`config.mk`:
```
export PLATFORM = asap7
export DESIGN_NAME = parking_gate_controller
export DESIGN_NICKNAME = d
export VERILOG_FILES = /design/src/rtl/parking_gate_controller.sv
export SDC_FILE = /design/constraint.sdc
export NUM_CORES = 1
export LEC_CHECK = 0
export BUFFER_PORTS_ARGS = -buffer_cell BUFx3_ASAP7_75t_R
export CAP_MARGIN = 20
export CORE_ASPECT_RATIO = 1.4
export CORE_MARGIN = 1
export CORE_UTILIZATION = 42
export CORNER = TC
export CTS_BUF_LIST = BUFx2_ASAP7_75t_R BUFx4_ASAP7_75t_R BUFx8_ASAP7_75t_R
export DETAILED_ROUTE_END_ITERATION = 16
export HOLD_SLACK_MARGIN = 5.0
export PLACE_DENSITY_LB_ADDON = 0.08
export SLEW_MARGIN = 20
export SYNTH_ARGS = -nofsm -noshare
export SYNTH_HDL_FRONTEND = slang
export SYNTH_SLANG_ARGS = --single-unit
export TNS_END_PERCENT = 10
```
`constraint.sdc`:
```
# times in ps, capacitances in fF
create_clock -name clk -period 676 [get_ports clk]
set_input_delay 33.8 -clock clk [delete_from_list [all_inputs] [get_ports clk]]
set_output_delay 33.8 -clock clk [all_outputs]
set_load 2 [all_outputs]
```
`src/rtl/parking_gate_controller.sv`:
```
// Two-pool parking gate: req/ack admission, timed gate-open, hour-based uni reservation; status 1-cycle latency.
// Requests are held off (entry_busy) while the gate is open; optional PARKING_STATS_EN adds grant/deny counters.
module parking_gate_controller #(
    parameter int CAPACITY      = 700,
    parameter int UNI_RES_DAY   = 500,
    parameter int UNI_RES_NIGHT = 200,
    parameter int RAMP_START    = 13,
    parameter int RAMP_END      = 16,
    parameter int RAMP_STEP     = 50,
    parameter int GATE_CYCLES   = 4,
    parameter int CNT_W         = 10
) (
    input  logic             clk,
    input  logic             reset,
    input  logic [7:0]       current_hour,
    input  logic             entry_req,
    input  logic             entry_is_uni,
    input  logic             car_exited,
    input  logic             is_uni_car_exited,
    output logic             entry_ack,
    output logic             entry_grant,
    output logic             entry_busy,
    output logic             gate_open,
    output logic             exit_err,
    output logic [CNT_W-1:0] uni_parked_car,
    output logic [CNT_W-1:0] parked_car,
    output logic [CNT_W-1:0] uni_vacated_space,
    output logic [CNT_W-1:0] vacated_space,
    output logic             uni_is_vacated_space,
    output logic             is_vacated_space,
    output logic             over_cap
`ifdef PARKING_STATS_EN
    ,
    output logic [15:0]      granted_count,
    output logic [15:0]      denied_count
`endif
);

    localparam int GW = (GATE_CYCLES > 1) ? $clog2(GATE_CYCLES) : 1;

    typedef enum logic [1:0] {IDLE, DENY_ACK, OPEN} state_t;

    state_t           state, state_nxt;
    logic [GW-1:0]    gate_cnt, gate_cnt_nxt;
    logic [7:0]       hour_eff;
    logic [CNT_W-1:0] res, gen_share;
    logic [CNT_W-1:0] uni_nxt, gen_nxt;
    logic             sample, admit, uni_inc, gen_inc, uni_dec, gen_dec, exit_bad;

    function automatic logic [CNT_W-1:0] res_of(input logic [7:0] h);
        int hi;
        hi = int'(h);
        if (hi < RAMP_START)
            return CNT_W'(UNI_RES_DAY);
        else if (hi < RAMP_END)
            return CNT_W'(UNI_RES_DAY - RAMP_STEP * (hi - RAMP_START + 1));
        else
            return CNT_W'(UNI_RES_NIGHT);
    endfunction

    assign hour_eff  = (current_hour > 8'd23) ? 8'd0 : current_hour;
    assign res       = res_of(hour_eff);
    assign gen_share = CNT_W'(CAPACITY) - res;

    // Admission is judged on the counts present before any same-cycle exit.
    assign admit = entry_is_uni ? (uni_parked_car < res) : (parked_car < gen_share);

    always_comb begin
        state_nxt    = state;
        gate_cnt_nxt = gate_cnt;
        sample       = 1'b0;
        case (state)
            IDLE: begin
                if (entry_req) begin
                    sample       = 1'b1;
                    gate_cnt_nxt = '0;
                    state_nxt    = admit ? OPEN : DENY_ACK;
                end
            end
            DENY_ACK: state_nxt = IDLE;
            OPEN: begin
                if (gate_cnt == GW'(GATE_CYCLES - 1))
                    state_nxt = IDLE;
                else
                    gate_cnt_nxt = gate_cnt + 1'b1;
            end
            default: state_nxt = IDLE;
        endcase
    end

    assign gate_open  = (state == OPEN);
    assign entry_busy = (state == OPEN);

    assign uni_inc  = sample & admit & entry_is_uni;
    assign gen_inc  = sample & admit & ~entry_is_uni;
    assign uni_dec  = car_exited & is_uni_car_exited & (uni_parked_car != '0);
    assign gen_dec  = car_exited & ~is_uni_car_exited & (parked_car != '0);
    assign exit_bad = car_exited & (is_uni_car_exited ? (uni_parked_car == '0) : (parked_car == '0));
    assign uni_nxt  = uni_parked_car + {{(CNT_W-1){1'b0}}, uni_inc} - {{(CNT_W-1){1'b0}}, uni_dec};
    assign gen_nxt  = parked_car + {{(CNT_W-1){1'b0}}, gen_inc} - {{(CNT_W-1){1'b0}}, gen_dec};

    always_ff @(posedge clk or posedge reset) begin
        if (reset) begin
            state                <= IDLE;
            gate_cnt             <= '0;
            entry_ack            <= 1'b0;
            entry_grant          <= 1'b0;
            exit_err             <= 1'b0;
            uni_parked_car       <= '0;
            parked_car           <= '0;
            uni_vacated_space    <= '0;
            vacated_space        <= '0;
            uni_is_vacated_space <= 1'b0;
            is_vacated_space     <= 1'b0;
            over_cap             <= 1'b0;
        end else begin
            state                <= state_nxt;
            gate_cnt             <= gate_cnt_nxt;
            entry_ack            <= sample;
            entry_grant          <= sample & admit;
            exit_err             <= exit_bad;
            uni_parked_car       <= uni_nxt;
            parked_car           <= gen_nxt;
            // A share shrinking below occupancy saturates at zero; cars are never evicted.
            uni_vacated_space    <= (res > uni_nxt) ? (res - uni_nxt) : '0;
            vacated_space        <= (gen_share > gen_nxt) ? (gen_share - gen_nxt) : '0;
            uni_is_vacated_space <= (res > uni_nxt);
            is_vacated_space     <= (gen_share > gen_nxt);
            over_cap             <= (uni_nxt > res) || (gen_nxt > gen_share);
        end
    end

`ifdef PARKING_STATS_EN
    logic [7:0] hour_prev;

    always_ff @(posedge clk or posedge reset) begin
        if (reset) begin
            hour_prev     <= 8'd0;
            granted_count <= 16'd0;
            denied_count  <= 16'd0;
        end else begin
            hour_prev <= current_hour;
            if (hour_prev == 8'd23 && current_hour == 8'd0) begin
                granted_count <= 16'd0;
                denied_count  <= 16'd0;
            end else if (entry_ack) begin
                if (entry_grant && granted_count != 16'hFFFF)
                    granted_count <= granted_count + 16'd1;
                else if (!entry_grant && denied_count != 16'hFFFF)
                    denied_count <= denied_count + 16'd1;
            end
        end
    end
`endif

endmodule
```
==> results of run 1 <==
[metrics by stage]
| step | cell area (µm²) | setup WS (ps) | hold slack, ps | std cells |
|---|---|---|---|---|
| detailed placement | 79.7 | -79.8 | 60.0 | 771 |
| CTS | 81.2 | -31.6 | 5.82 | 784 |
| global placement | 79.7 | -73.9 | 59.8 | 771 |
| finish | 81.4 | -38.2 | 5.45 | 786 |
| floorplan | 65.8 | -68.0 | 36.7 | 544 |
| global route | 81.4 | -58.0 | 5.14 | 786 |
[sequential cells by signal, indices dropped and copies added (netlist names)]
name	cells
uni_parked_car	10
uni_is_vacated_space	1
state	2
is_vacated_space	1
parked_car	10
entry_grant	1
gate_cnt	2
over_cap	1
uni_vacated_space	9
exit_err	1
entry_ack	1
vacated_space	9
[cell usage after synthesis, types with 2 or more instances]
library cell,instances,share of area [%]
AND2x2,26,3.6
AND2x4,9,2.1
AND3x1,24,3.3
AND4x1,10,1.6
AND4x2,3,0.55
AND5x1,9,1.7
AO21x1,23,3.2
AO221x1,3,0.69
AO22x1,2,0.41
AO32x1,3,0.55
AOI21x1,4,0.74
AOI221x1,4,1.3
BUFx2,17,2.0
BUFx3,6,0.83
BUFx4f,2,0.37
BUFx6f,2,0.46
DFFASRHQNx1,48,29
FAx1,4,1.3
INVx1,87,6.0
MAJx2,9,1.9
NAND2x1,27,3.7
NOR2x1,17,2.3
NOR3x1,2,0.51
OA211x2,12,2.2
OA21x2,17,2.7
OA22x2,4,0.92
OA31x2,3,1.0
OAI21x1,7,1.3
OAI22x1,3,0.69
OR2x2,14,1.9
OR3x1,14,1.9
OR4x1,5,0.80
OR4x2,2,0.37
OR5x1,3,0.55
XNOR2x1,2,0.55
XNOR2x2,43,11
XOR2x2,12,3.0
[critical path: cells and delay by family (launching register included)]
family / cells / cell delay [ps]
flip-flops: 1 / 68
XOR/XNOR: 2 / 66
adder cells (fa/ha/maj): 4 / 143
buffers and inverters: 5 / 102
AO/OA/AOI/OAI: 3 / 74
AND/OR/NAND/NOR: 10 / 242
[routing by layer]
metal  track usage (%)  up-vias  part of all wire [%]
M3                21.7      212                    58
M6                   0        0                     0
M4                1.46       35                   6.1
M2                17.9     2798                    34
M7                   0        -                     0
M1                   -     1943                     -
M5                2.00        0                   2.2
[how the worst min path moves through the flow]
stage	from	endpoint	slack (ps)	cells after the start
finish	entry_req	entry_ack	5	2
global route	entry_req	entry_ack	5	2
CTS	entry_req	entry_ack	6	2
detailed placement	car_exited	exit_err	60	2
global placement	car_exited	exit_err	60	2
floorplan	car_exited	exit_err	37	1
[kinds of logic after synthesis]
| family | after synthesis |
|---|---|
| simple gates | 169 |
| buf+inv | 116 |
| xor+xnor | 57 |
| other cells | 2 |
| compound gates | 91 |
| fa+ha+maj | 13 |
| flops | 48 |
[area by class of cell]
| type | instances | area [µm²] | area share, % |
|---|---|---|---|
| sequential | 48 | 18.2 | 22.3 |
| inverter | 89 | 3.98 | 4.89 |
| tap | 106 | 3.09 | 3.80 |
| tie | 50 | 2.19 | 2.69 |
| timing repair buffer | 155 | 13.9 | 17.1 |
| clock buffer | 5 | 0.510 | 0.627 |
| multi-input combinational | 330 | 39.1 | 48.0 |
| clock inverter | 3 | 0.467 | 0.573 |
[power breakdown]
part	leakage, nW	switching, mW	total (mW)	internal (mW)
Clock	0.892	0.0305	0.0464	0.0159
Sequential	8.23	0.0266	0.173	0.146
Combinational	55.2	0.438	1.02	0.578
Total	64.3	0.495	1.23	0.740
[what timing repair did]
item / in CTS / in global routing
gates cloned: 0 / 1
setup buffers: 4 / 1
hold buffers: 1 / 0
setup endpoints to repair: 18 / 21
resized for setup: 2 / 3
pin swaps: 18 / 3
endpoints found under the hold margin: 1 / 0
==> results.txt, run 1 <==
Setup crit start - parked_car[2]
Violated checks - negative setup slack
CTS Sinks - 48
DR DRC count - 0
WL M3 - 878 µm
Relative max-transition margin - 31.4%
Peak VDD IR - 5.12 mV
Startpoint Class - register
CP max FO - 4
Max-cap violation count - 0
Final Routed Wirelength - 1.52 mm
Status - complete, but fails checks
Hpwl dp - 1.28 mm
Fraction of layout cells with a size suffix above 1 - 48.7%
Critical Path AT - 759 ps
Simple-Gate Fraction of Synth Area - 26.3%
M2 wire length - 509 µm
CTS tree - done
FP Rows - 53
DR iter-0 viols - 92
# fillers - 847
Adder-Cell Fraction of Synth Area - 3.15%
Worst R2R End - vacated_space[7]
Die area - 205 µm²
Clk root buf - BUFx4
Max incr delay on CP - 68 ps
Static Leak - 64.3 nW
Wire length on M4 - 93 µm
Antenna-violating nets left - 0
Cell Pwr Density - 15200 mW/mm²
Worst Tran Pin Value - 220 ps
Critical-path cell list - BUFx3 > NAND2x2 > AND5x1 > OR4x1 > AOI221x1 > OA21x2 > XNOR2x2 > OR2x2 > FAx1 > INVx1 > NAND2x1 > INVx1 > OR4x1 > AND4x1 > INVx1 > FAx1 > INVx1 > OR3x1 > AO21x1 > AND3x1 > MAJx2 > MAJx2 > XNOR2x2 > AND2x4
Worst r2r path cells - 24
Crit path capture - vacated_space[7]
Flop-to-flop setup slack - -38 ps
Most frequent cells in the layout - BUFx3 (148), INVx1 (85), DFFASRHQNx1 (48), TIEHIx1 (48), XNOR2x2 (43)
Layout area overhead - 28.3%
Fin crit period - 714 ps
XOR/XNOR share of the synthesized area - 14.5%
DIE WIDTH - 12.4 µm
I/O pin cnt - 62
Crit path required time - 721 ps
Main combinational cell family by area after synthesis - simple AND/OR/NAND/NOR gates
Nets - 697
Core area - 148 µm²
Synthesized instance count - 496
Total global-route track usage - 9.04%
Remaining global-route overflow - 0
Final-report hold violation count - 0
TNS Setup - -205 ps
Post-DR vias/cell - 6.35
Complex-gate fraction of the synthesized area - 17.5%
Largest net degree at the start of global routing - 49
Post-synth ARST share - 100%
Element type at the critical path end - register
Syn avg cell area - 0.128 µm²
Diodes inserted - 0
Synth warnings - 1
CP max stage cell - DFFASRHQNx1
RSZ-0062 raised after global routing - true
Post-synthesis sequential area ratio - 28.7%
Register bit count reported by yosys - 48
Max-slew violations - 0
First-pass GRT wire length - 2.37 mm
Drt first pass iters - 4
HP Class - input port to register
Final setup violation count - 10
PnR Total Power - 1.23 mW
PortBufs - 59
WL/cell - 1.93 µm
Clock tree buffer depth - 2
Yosys cell types - 51
Area of the mapped netlist - 63.5 µm²
CP dominant cell by count - INVx1
CTS H-tree lvls - 2
CTS buffer count - 5
Final clock skew - 4.59 ps
Worst skew pair latency - 60 ps
Crit share post-route - 106%
Vias after detailed routing - 4988
Final design utilization - 55.2%
Critical path class - register to register
Clock transition at path regs - 30 ps
Main synth FF type - DFFASRHQNx1
Vias in the first global route - 4696
Most common library cell in the layout ignoring fill and taps - BUFx3
Global placer's final weighted congestion - 0.587
Initial cell density of the core - 43.0%
Chip Height - 16.5 µm
FMAX - 1400 MHz
Final worst setup slack - -38.2 ps
Critical R2R Launch - parked_car[2]
Note: power is estimated with default switching activity, not from simulation.
==> run 2: changes to the inputs <==
--- a/config.mk
+++ b/config.mk
@@ -5,6 +5,7 @@
 export SDC_FILE = /design/constraint.sdc
 export NUM_CORES = 1
 export LEC_CHECK = 0
+export ABC_AREA = 1
 export BUFFER_PORTS_ARGS = -buffer_cell BUFx3_ASAP7_75t_R
 export CAP_MARGIN = 20
 export CORE_ASPECT_RATIO = 1.4
==> results.txt, run 2 <==
Initial cell density of the core - 42.9%
Global placer's final weighted congestion - 0.575
PortBufs - 59
Final setup violation count - 0
Post-route insts no fill - 878
CTS buffer count - 5
CP top delay family - compound AO/OA/AOI/OAI gates
Top-area cell type share of the netlist area - 27.6%
Fin crit period - 651 ps
Critical Path AT - 695 ps
Synthesized instance count - 546
Status - finished clean
Area of the mapped netlist - 65.9 µm²
Clock transition at path regs - 32 ps
Max incr delay on CP - 69 ps
WL/cell - 1.66 µm
Fraction of layout cells with a size suffix above 1 - 39.1%
Dpl cells - 856
Remaining global-route overflow - 0
CTS Sinks - 48
Most frequent cell after synthesis - INVx1
Post-synthesis sequential area ratio - 27.6%
Synth top area cells - DFFASRHQNx1 (28%), XOR2x2 (10%), INVx1 (8.0%)
Relative max-transition margin - 32.0%
Largest net degree at the start of global routing - 49
Drt first pass iters - 3
M2 wire length - 444 µm
CP bufs+invs - 7
Startpoint Class - input port
Critical path class - input port to register
Worst skew pair latency - 61 ps
Crit path required time - 720 ps
Max-cap violation count - 0
Vias after detailed routing - 4956
Chip Height - 16.8 µm
RSZ-0062 raised after global routing - true
Final Routed Wirelength - 1.46 mm
DIE WIDTH - 12.6 µm
Die area - 212 µm²
Area leader, netlist - DFFASRHQNx1
Diodes inserted - 0
WL M3 - 915 µm
Yosys cell types - 35
Clock tree buffer depth - 2
First-pass GRT wire length - 2.34 mm
Most common library cell in the layout ignoring fill and taps - BUFx3
Final-report hold violation count - 0
CP max stage cell - FAx1
CTS tree - done
Hpwl dp - 1.26 mm
Worst slack, placed - -48.5 ps
Clk root buf - BUFx4
DR iter-0 viols - 83
Nets - 787
Top Registers - parked_car x10, uni_parked_car x10
Crit share post-route - 96.3%
Synth cell count leaders - INVx1 (120), NOR2x1 (56), DFFASRHQNx1 (48), NAND2x1 (46)
Element type at the critical path end - register
Main synth FF type - DFFASRHQNx1
Final clock skew - 5.79 ps
Vias in the first global route - 4996
Register bit count reported by yosys - 48
HP Class - input port to register
Synth warnings - 1
# fillers - 883
DR DRC count - 0
FP Rows - 54
Worst Tran Pin Value - 218 ps
Antenna-violating nets left - 0
Final worst setup slack - 25.1 ps
Core area - 154 µm²
CP max FO - 5
FMAX - 1540 MHz
Post-synth ARST share - 100%
Most frequent cells in the layout - BUFx3 (170), INVx1 (116), NOR2x1 (55)
Max-slew violations - 0
Wire length on M4 - 48 µm
CTS H-tree lvls - 2
I/O pin cnt - 62
Layout area overhead - 32.8%
Post-DR vias/cell - 5.64
Syn avg cell area - 0.121 µm²
Total global-route track usage - 8.52%
==> run 2: cell count changes after synthesis, sizes merged, moves of 31 or more <==
cell	before	now
INV	89	125
XOR2	12	43
NOR2	18	60
AOI21	4	42
OAI21	7	43
XNOR2	45	6
==> run 2: metal layers <==
layer | GRT usage, % | vias up | part of all wire (%)
M1 | - | 2064 | -
M2 | 14.6 | 2703 | 31
M3 | 22.3 | 141 | 63
M4 | 1.22 | 48 | 3.3
M5 | 2.18 | 0 | 3.2
M6 | 0 | 0 | 0
M7 | 0 | - | 0
==> run 2: per-stage QoR <==
| step | TNS (ps) | hold slack [ps] | area (µm²) | util (%) |
|---|---|---|---|---|
| after floorplan | -626 | 51.7 | 68.2 | - |
| after global placement | -278 | 57.2 | 85.3 | 55.6 |
| after detailed placement | -488 | 59.0 | 85.3 | 55.6 |
| after CTS | 0 | 5.03 | 86.3 | 56.2 |
| after global routing | -4.01 | 16.1 | 87.5 | 57.0 |
| final | 0 | 18.1 | 87.5 | 57.0 |
==> run 2: worst paths after layout <==
kind,slack [ps],endpoint,cells after the start,from
worst max-delay path,25,uni_vacated_space[0],31,current_hour[7]
worst min-delay path,18,exit_err,4,is_uni_car_exited
worst max register to register,28,uni_vacated_space[0],24,uni_parked_car[4]
worst min register to register,59,gate_cnt[1],1,gate_cnt[1]
max in group asynchronous,616,uni_vacated_space[8],2,reset
min in group asynchronous,18,vacated_space[1],2,reset
==> run 2: final cells by class <==
cell class,count,area [µm²],area share (%)
clock buffers,5,0.510,0.583
clock inverters,3,0.277,0.317
tie cells,50,2.19,2.50
flip-flops and latches,48,18.2,20.8
multi-input cells,356,41.1,47.0
well taps,108,3.15,3.60
repair buffers,183,16.4,18.8
inverters,125,5.64,6.45
==> run 2: tightest hold or removal path: stages <==
cell    delay (ps)
BUFx3           14
NOR2x1          11
AO21x1          20
BUFx2           17
==> run 2: cells by family after synthesis <==
logic type / after synthesis / share of synthesized area [%]
xor+xnor: 49 / 11.9
fa+ha+maj: 10 / 2.43
simple gates: 189 / 28.8
flops: 48 / 27.6
compound gates: 108 / 18.7
other cells: 2 / 0.133
buf+inv: 140 / 10.4
==> run 2: what timing repair did <==
action                                  in CTS  in global routing
resized for setup                            0                  5
setup buffers                                0                  9
endpoints found under the setup margin       0                  2
endpoints found under the hold margin        1                  1
hold buffers                                 3                  1
Power of run 2 is left out: the tool's default activity adds up to more than one toggle a clock period on the data nets, which glitch-free logic cannot reach.
